**config.mk**
```make
export PLATFORM = asap7
export DESIGN_NAME = pingpong_ram_rd
export DESIGN_NICKNAME = d
export VERILOG_FILES = /design/src/rtl/pingpong_pkg.sv /design/src/rtl/pp_prefetch_fifo.sv /design/src/rtl/pingpong_ram_rd.sv
export SDC_FILE = /design/constraint.sdc
export NUM_CORES = 1
export LEC_CHECK = 0
export BUFFER_PORTS_ARGS = -buffer_cell BUFx4_ASAP7_75t_R
export CAP_MARGIN = 40
export CELL_PAD_IN_SITES_DETAIL_PLACEMENT = 2
export CELL_PAD_IN_SITES_GLOBAL_PLACEMENT = 2
export CORE_MARGIN = 1.2
export CORE_UTILIZATION = 36
export CORNER = TC
export DETAILED_ROUTE_END_ITERATION = 10
export PLACE_DENSITY = 0.82
export REMOVE_ABC_BUFFERS = 1
export SYNTH_ARGS = -nofsm -noshare
export SYNTH_HDL_FRONTEND = slang
export SYNTH_SLANG_ARGS = --single-unit
export TNS_END_PERCENT = 50
```
**constraint.sdc**
```tcl
# times in ps, capacitances in fF
create_clock -name clk_100m -period 1068 [get_ports clk_100m]
set_input_delay 267 -clock clk_100m [delete_from_list [all_inputs] [get_ports clk_100m]]
set_output_delay 267 -clock clk_100m [all_outputs]
set_load 3 [all_outputs]
```
**src/rtl/pingpong_pkg.sv**
```systemverilog
// pingpong_pkg: shared constants and FSM state type for the ping-pong read controller
package pingpong_pkg;
  localparam int DEPTH  = 35500;
  localparam int AW     = 16;
  localparam int DW     = 16;
  localparam int RD_LAT = 2;
  localparam int FIFO_D = 4;
  typedef enum logic [1:0] {IDLE, READ, DRAIN} state_t;
endpackage

```
**src/rtl/pp_prefetch_fifo.sv**
```systemverilog
// pp_prefetch_fifo: small synchronous FIFO with occupancy count for read-credit accounting
module pp_prefetch_fifo #(
  parameter int W  = 17,
  parameter int D  = 4,
  parameter int CW = $clog2(D + 1)
) (
  input  logic          clk_100m,
  input  logic          rst_n,
  input  logic          wr,
  input  logic [W-1:0]  wdata,
  input  logic          rd,
  output logic [W-1:0]  rdata,
  output logic          empty,
  output logic [CW-1:0] count
);
  localparam int PW = (D > 1) ? $clog2(D) : 1;
  logic [W-1:0] mem [D];
  logic [PW-1:0] wp, rp;
  logic do_rd;
  assign do_rd = rd & ~empty;
  assign empty = (count == '0);
  assign rdata = mem[rp];
  always_ff @(posedge clk_100m or negedge rst_n) begin
    if (!rst_n) begin
      wp    <= '0;
      rp    <= '0;
      count <= '0;
    end else begin
      if (wr) wp <= (wp == PW'(D - 1)) ? '0 : wp + 1'b1;
      if (do_rd) rp <= (rp == PW'(D - 1)) ? '0 : rp + 1'b1;
      count <= count + CW'(wr) - CW'(do_rd);
    end
  end
  always_ff @(posedge clk_100m) begin
    if (wr) mem[wp] <= wdata;
  end
endmodule

```
**src/rtl/pingpong_ram_rd.sv**
```systemverilog
// pingpong_ram_rd: reads completed ping-pong banks in order and streams them over valid/ready
module pingpong_ram_rd #(
  parameter int DEPTH  = pingpong_pkg::DEPTH,
  parameter int AW     = pingpong_pkg::AW,
  parameter int DW     = pingpong_pkg::DW,
  parameter int RD_LAT = pingpong_pkg::RD_LAT,
  parameter int FIFO_D = pingpong_pkg::FIFO_D
) (
  input  logic          clk_100m,
  input  logic          rst_n,
  input  logic          ram_1_full,
  input  logic          ram_2_full,
  output logic          en_rd1,
  output logic          en_rd2,
  output logic [AW-1:0] addr_rd,
  input  logic [DW-1:0] dout_1,
  input  logic [DW-1:0] dout_2,
  output logic [DW-1:0] m_tdata,
  output logic          m_tvalid,
  input  logic          m_tready,
  output logic          m_tlast,
  output logic          rd_done1,
  output logic          rd_done2,
  output logic          busy,
  output logic          overrun,
  output logic [7:0]    overrun_cnt
);
  import pingpong_pkg::*;
  localparam int CW = $clog2(FIFO_D + 1);
  state_t state, state_n;
  logic [AW-1:0] issue_addr, rcv_cnt;
  logic sel, full1_q, full2_q, pend1, pend2;
  logic rise1, rise2, ov1, ov2, take1, take2;
  logic issue, last_issue, wr, pop, last_beat, empty, head_last;
  logic [RD_LAT-1:0] vld_d, bank_d;
  logic [CW-1:0] outst, count;
  logic [DW-1:0] head_data;
  logic [8:0] ov_sum;
  assign busy  = (state != IDLE);
  assign rise1 = ram_1_full & ~full1_q;
  assign rise2 = ram_2_full & ~full2_q;
  // an edge for a bank already queued or being read is an overrun and never re-queues it
  assign ov1   = rise1 & (pend1 | (busy & ~sel));
  assign ov2   = rise2 & (pend2 | (busy & sel));
  assign take1 = (state == IDLE) & pend1;
  assign take2 = (state == IDLE) & pend2 & ~pend1;
  // credit covers reads in the BRAM pipeline plus entries already buffered
  assign issue = (state == READ) & (int'(issue_addr) < DEPTH) & (int'(outst) + int'(count) < FIFO_D);
  assign last_issue = issue & (issue_addr == AW'(DEPTH - 1));
  assign wr        = vld_d[RD_LAT-1];
  assign pop       = m_tvalid & m_tready;
  assign last_beat = pop & m_tlast;
  assign en_rd1    = issue & ~sel;
  assign en_rd2    = issue & sel;
  assign addr_rd   = issue_addr;
  assign m_tvalid  = ~empty;
  assign m_tdata   = empty ? '0 : head_data;
  assign m_tlast   = ~empty & head_last;
  assign rd_done1  = (state == DRAIN) & last_beat & ~sel;
  assign rd_done2  = (state == DRAIN) & last_beat & sel;
  assign ov_sum    = 9'(overrun_cnt) + 9'(ov1) + 9'(ov2);
  always_comb begin
    state_n = (state == IDLE) ? ((pend1 | pend2) ? READ : IDLE)
            : (state == READ) ? (last_issue ? DRAIN : READ)
            : (last_beat ? IDLE : DRAIN);
  end
  always_ff @(posedge clk_100m or negedge rst_n) begin
    if (!rst_n) begin
      state       <= IDLE;
      full1_q     <= 1'b0;
      full2_q     <= 1'b0;
      pend1       <= 1'b0;
      pend2       <= 1'b0;
      sel         <= 1'b0;
      issue_addr  <= '0;
      rcv_cnt     <= '0;
      vld_d       <= '0;
      bank_d      <= '0;
      outst       <= '0;
      overrun     <= 1'b0;
      overrun_cnt <= '0;
    end else begin
      state       <= state_n;
      full1_q     <= ram_1_full;
      full2_q     <= ram_2_full;
      pend1       <= (pend1 & ~take1) | (rise1 & ~ov1);
      pend2       <= (pend2 & ~take2) | (rise2 & ~ov2);
      sel         <= take1 ? 1'b0 : take2 ? 1'b1 : sel;
      issue_addr  <= (state == IDLE) ? '0 : issue_addr + AW'(issue & ~last_issue);
      rcv_cnt     <= (state == IDLE) ? '0 : rcv_cnt + AW'(wr & (rcv_cnt != AW'(DEPTH - 1)));
      vld_d       <= RD_LAT'({vld_d, issue});
      bank_d      <= RD_LAT'({bank_d, sel});
      outst       <= outst + CW'(issue) - CW'(wr);
      overrun     <= overrun | ov1 | ov2;
      overrun_cnt <= ov_sum[8] ? 8'hff : ov_sum[7:0];
    end
  end
  pp_prefetch_fifo #(.W(DW + 1), .D(FIFO_D), .CW(CW)) u_fifo (
    .clk_100m (clk_100m),
    .rst_n    (rst_n),
    .wr       (wr),
    .wdata    ({rcv_cnt == AW'(DEPTH - 1), bank_d[RD_LAT-1] ? dout_2 : dout_1}),
    .rd       (m_tready),
    .rdata    ({head_last, head_data}),
    .empty    (empty),
    .count    (count)
  );
endmodule

```
After elaboration in Yosys (flattened, before gate mapping). Memory sizes are Yosys's and may differ from the RTL's. Index checks and enable logic that the tools add are counted.

Equality and inequality tests: 7. Bitwise operators: 43. Add/sub/neg operators: 11. Mux-type cells: 16. Reduce and logical (&&, ||, !) cells: 4. Order comparisons: 2.

Operators by type and width (number): $mux 16 (4); $eq 16x16->1 const B (2); $and 1x1->1 (25); $add 16x1->16 (1); $add 16x16->16 (1); $and 1x16->16 (1); $lt 16x16->1 const B (1); $ne 16x16->1 const B (1); $not 1->16 (1); $mux 2 (6); $add 8x1->9 (1); $add 9x1->9 (1); $not 1->1 (9); $mux 8 (1); $or 1x1->1 (7); $add 3x1->3 (2); $eq 2x2->1 const B (3); $sub 3x1->3 (2); $mux 1 (5); $add 2x1->2 const B (2); $add 3x3->4 (1); $lt 4x3->1 const B (1); $reduce_bool 2->1 (2); $logic_not 3->1 (1); other kinds (2) (2).

Word-level logic and storage cells: 100. Memory bits (writable): 68. Output and inout port bits: 48. Flip-flop bits (word level): 62. Memories: 1. Bits of input ports: 37.

Memories: u_fifo.mem (depth 4, bits a word 17, read ports 1, clocked after Yosys merged registers in 0, wr ports 1, RTL line pp_prefetch_fifo.sv:17) `logic [W-1:0] mem [D];`.

Depth between registers and ports, before layout.
Word-level depth: 8. Mapped depth: 11. Depth with buffers taken out: 11.

By module. A second synthesis with hierarchy kept.

Cells, all modules: 765. Area total of the unflattened synthesis: 101.696 µm².

Modules (own cells, without submodules): pp_prefetch_fifo (area an instance 53.013 µm², cells each 415, times used 1, seq. area each 22.482 µm²); pingpong_ram_rd (area an instance 48.683 µm², cells each 350, times used 1, seq. area each 20.849 µm²).

Least setup slack after synthesis. OpenSTA, ideal clock, no wires.

Kind: input-to-output. Start: input port m_tready. End: output port rd_done1. Data arrival time: 362.7 ps. Data required time: 801.0 ps. Buffers on the path: 0. Path slack: 438.3 ps. Stages: 4. Cell sequence: AND2x2 > AND2x2 > AND3x1 > AND2x2.

Word-level cells in the longest chain between the ends: 4.

RTL lines: from (decl) (RTL line pingpong_ram_rd.sv:20) `input logic m_tready,`; $and 1x1->1 (RTL line pingpong_ram_rd.sv:51) `assign pop = m_tvalid & m_tready;`; $and 1x1->1 (RTL line pingpong_ram_rd.sv:52) `assign last_beat = pop & m_tlast;`; $and 1x1->1 (2 in a row) (RTL line pingpong_ram_rd.sv:59) `assign rd_done1 = (state == DRAIN) & last_beat & ~sel;`; to (decl) (RTL line pingpong_ram_rd.sv:22) `output logic rd_done1,`.

Every way passes these cells.

Final worst setup path.
Start: register u_fifo.rp[1]. End: output port rd_done1.

Word-level cells in the longest chain between the ends: 5.

RTL lines: from (decl) (RTL line pp_prefetch_fifo.sv:18) `logic [PW-1:0] wp, rp;`; from (signal assigned) (RTL line pp_prefetch_fifo.sv:30) `if (do_rd) rp <= (rp == PW'(D - 1)) ? '0 : rp + 1'b1;`; $mem_v2 4x17; $and 1x1->1 (RTL line pingpong_ram_rd.sv:58) `assign m_tlast = ~empty & head_last;`; $and 1x1->1 (RTL line pingpong_ram_rd.sv:52); $and 1x1->1 (2 in a row) (RTL line pingpong_ram_rd.sv:59).

Every way passes these cells.

==> impl_metrics.env <==
export IMPL_io_pins=85
export IMPL_areaGrowthSynthToFinish_pct=17.6
export IMPL_grt_pass1_vias=6548
export IMPL_slowest_stage="DFFASRHQNx1"
export IMPL_cp_start_kind="flip-flop"
export IMPL_rsz0062_at_grt="false"
export IMPL_max_vdd_ir_drop_uv=2530
export IMPL_place_congestion=0.504
export IMPL_nets=879
export IMPL_synth_warnings=1
export IMPL_cpMostUsedCell="AND2x2"
export IMPL_fin_ws_ps=315
export IMPL_async_flop_share=0.477
export IMPL_chipWidth_um=18.7
export IMPL_numCtsBuffers=17
export IMPL_postCtsResizedCells=0
export IMPL_ys_seq_elements=130
export IMPL_maxSlewHeadroom=0.263
export IMPL_root_buffer="BUFx4"
export IMPL_status="finished, final reports clean"
export IMPL_path_cells="INVx1 -> OA211x2 -> AO21x1 -> AND2x2 -> AND3x1 -> AND2x2 -> BUFx4"
export IMPL_ys_seq_area_frac=0.453
export IMPL_period_minus_slack_ps=753
export IMPL_ant_nets=0
export IMPL_grt_pass1_wl_um=3210
export IMPL_clkTransAtPathRegs_ps=14
export IMPL_place_ws_ps=378
export IMPL_synth_area_leader_cell="DFFASRHQNx1"
export IMPL_synth_flop_cell="DFFHQNx1"
export IMPL_synth_top_area_share=0.246
export IMPL_grtUsageTotal=0.0712
export IMPL_drt_m2_wl_um=836
export IMPL_final_util=0.435
export IMPL_die_y_um=18.7
export IMPL_vias=6401
export IMPL_power_switching_mw=0.302
export IMPL_slew_viol_final=0
export IMPL_clock_latency_ps=84
export IMPL_leakage_nw=88.0
export IMPL_path_class="flip-flop to primary output"
export IMPL_drcViolationCount=0
export IMPL_worst_clock_skew_ps=5.65
export IMPL_worst_path_max_fanout=19
export IMPL_ys_types=39
export IMPL_wirelength_um=1980
export IMPL_switching_share=0.356
export IMPL_crit_required_ps=801
export IMPL_port_buffer_count=84
export IMPL_p_seq_frac=0.359
export IMPL_dr_pass1_iters=4
export IMPL_cts_tree="done"
export IMPL_grt_max_degree=63
export IMPL_avgSynthCellArea_sq_um=0.135
export IMPL_max_stage_delay_ps=116
export IMPL_core_area_sq_um=259
export IMPL_synthTopCellsByArea="DFFASRHQNx1 25%, DFFHQNx1 21%, NAND2x1 11%"
export IMPL_dr_first_iter_drc_count=110
export IMPL_cts_sinks=130
export IMPL_rows=59
export IMPL_cts_max_path_buffers=2
export IMPL_finalHoldViolCount=0
export IMPL_setup_violations=0
export IMPL_arrival_ps=486
export IMPL_ctsHoldBuffers=0
export IMPL_initial_core_util=0.370
export IMPL_fill_cells=1627
export IMPL_routed_wl_m3_um=975
export IMPL_h_tree_depth=4
export IMPL_drv_cap=0
export IMPL_p_int_mw=0.547
export IMPL_combPwrFrac=0.476
export IMPL_wl_m4_um=128
export IMPL_hold_path_class="flip-flop to flip-flop"
export IMPL_synth_cells=708
export IMPL_grt_overflow=0
export IMPL_diodes=0
export IMPL_drive_gt1_frac=0.380
export IMPL_total_power_mw=0.849
export IMPL_place_hpwl_um=1360
export IMPL_tightest_slew_ps=236
export IMPL_fin_crit_sh=0.705
export IMPL_p_per_area_nw_per_um2=7540
export IMPL_worstSetupEndpointType="primary output"
export IMPL_dieArea_sq_um=350
export IMPL_syn_area_sq_um=95.7
export IMPL_setup_tns_final_ps=0
export IMPL_cts_setup_buffers=0
export IMPL_fmax_mhz=1330
export IMPL_pwr_share_clk=0.165
export IMPL_avgViaCountPerCell=6.60
export IMPL_wl_per_cell_um=2.05
layout make-up:
cell class	count	area, sq um	area share
Multi-Input combinational cell	453	45.5	0.404
Sequential cell	130	43.3	0.385
Timing Repair Buffer	89	9.01	0.0800
Clock buffer	26	4.42	0.0392
Inverter	87	3.88	0.0344
Tap cell	118	3.44	0.0306
Tie cell	62	2.71	0.0241
Clock inverter	5	0.335	0.00298
registers in the layout, indices dropped and copies added (netlist names), 2 cells and up:
signal,count
rcv_cnt,16
u_fifo.count,3
u_fifo.wp,2
overrun_cnt,8
bank_d,2
u_fifo.rp,2
outst,3
state,2
vld_d,2
addr_rd,16
u_fifo.mem,68
critical path, delay by kind of cell (launching register included):
family / cells / cell delay (ps)
DFF: 1 / 116
and+or+nand+nor: 3 / 69
AOI/OAI and AO/OA: 2 / 96
buffers and inverters: 2 / 115
through the flow:
stage	cell area, sq um	hold WS, ps	std cells
3_5_place_dp	108	47.6	939
6_report	113	43.5	970
3_3_place_gp	108	46.8	939
2_1_floorplan	95.4	46.6	732
5_1_grt	113	46.0	970
4_1_cts	113	44.8	970
kinds of logic after synthesis:
kind of cell,count (synthesis),synth area share
AO/OA/AOI/OAI,192,0.214
XOR/XNOR,16,0.0270
adder cells (fa/ha/maj),2,0.00427
buffers and inverters,124,0.0717
flip-flops,130,0.453
other,1,0.000457
AND/OR/NAND/NOR,243,0.230
cells in the mapped netlist, drive strengths merged (3+ instances only):
| library cell | n |
|---|---|
| NAND2 | 118 |
| OA21 | 96 |
| INV | 87 |
| DFFHQN | 68 |
| DFFASRHQN | 62 |
| OA211 | 42 |
| AO21 | 37 |
| BUF | 37 |
| AND2 | 32 |
| AND3 | 30 |
| OR3 | 24 |
| XNOR2 | 12 |
| OR4 | 11 |
| OAI21 | 9 |
| OR2 | 8 |
| NOR2 | 7 |
| OR5 | 6 |
| XOR2 | 4 |
| AOI211 | 3 |
path summary, 6_finish.rpt:
kind / start / end / slack [ps] / cells past startpoint
setup / recovery: u_fifo.rp[1] / rd_done1 / 315 / 7
hold / removal: vld_d[0] / vld_d[1] / 43 / 1
setup reg to reg: state[1] / overrun_cnt[5] / 490 / 11
hold reg to reg: vld_d[0] / vld_d[1] / 43 / 1
max in group asynchronous: rst_n / u_fifo.wp[1] / 812 / 1
min in group asynchronous: rst_n / addr_rd[9] / 204 / 1
routing by layer:
metal,share of wire,GRT usage
M2,0.42,0.162
M5,0.022,0.0173
M4,0.065,0.0243
M6,0,0
M3,0.49,0.144
M7,0,0
power by group through the flow:
stage / Combinational, mW / Clock [mW] / Sequential (mW)
floorplan: 0.315 / 0 / 0.308
global placement: 0.404 / 0 / 0.308
detailed placement: 0.409 / 0 / 0.309
CTS: 0.411 / 0.141 / 0.306
global route: 0.428 / 0.147 / 0.311
finish: 0.405 / 0.140 / 0.305
placed cells by master, fill, tap and decap left out, types with 2 or more instances in the layout:
master and count:
XOR2x2 4, BUFx4 85, BUFx4f 3, OA21x2 96
AOI211x1 3, DFFHQNx1 68, NAND3x1 2, BUFx2 4
OR5x1 4, OAI21x1 9, OA211x2 42, OR3x1 24
OR2x2 8, TIEHIx1 62, AO21x1 36, NAND2x1 117
BUFx3 5, AND5x1 2, OR5x2 2, AND2x2 32
INVx3 6, BUFx10 18, FAx1 2, INVx1 85
OR4x1 11, AND3x1 29, NOR2x1 7, XNOR2x2 11
DFFASRHQNx1 62
No activity file was read; power rests on OpenSTA's default activity.
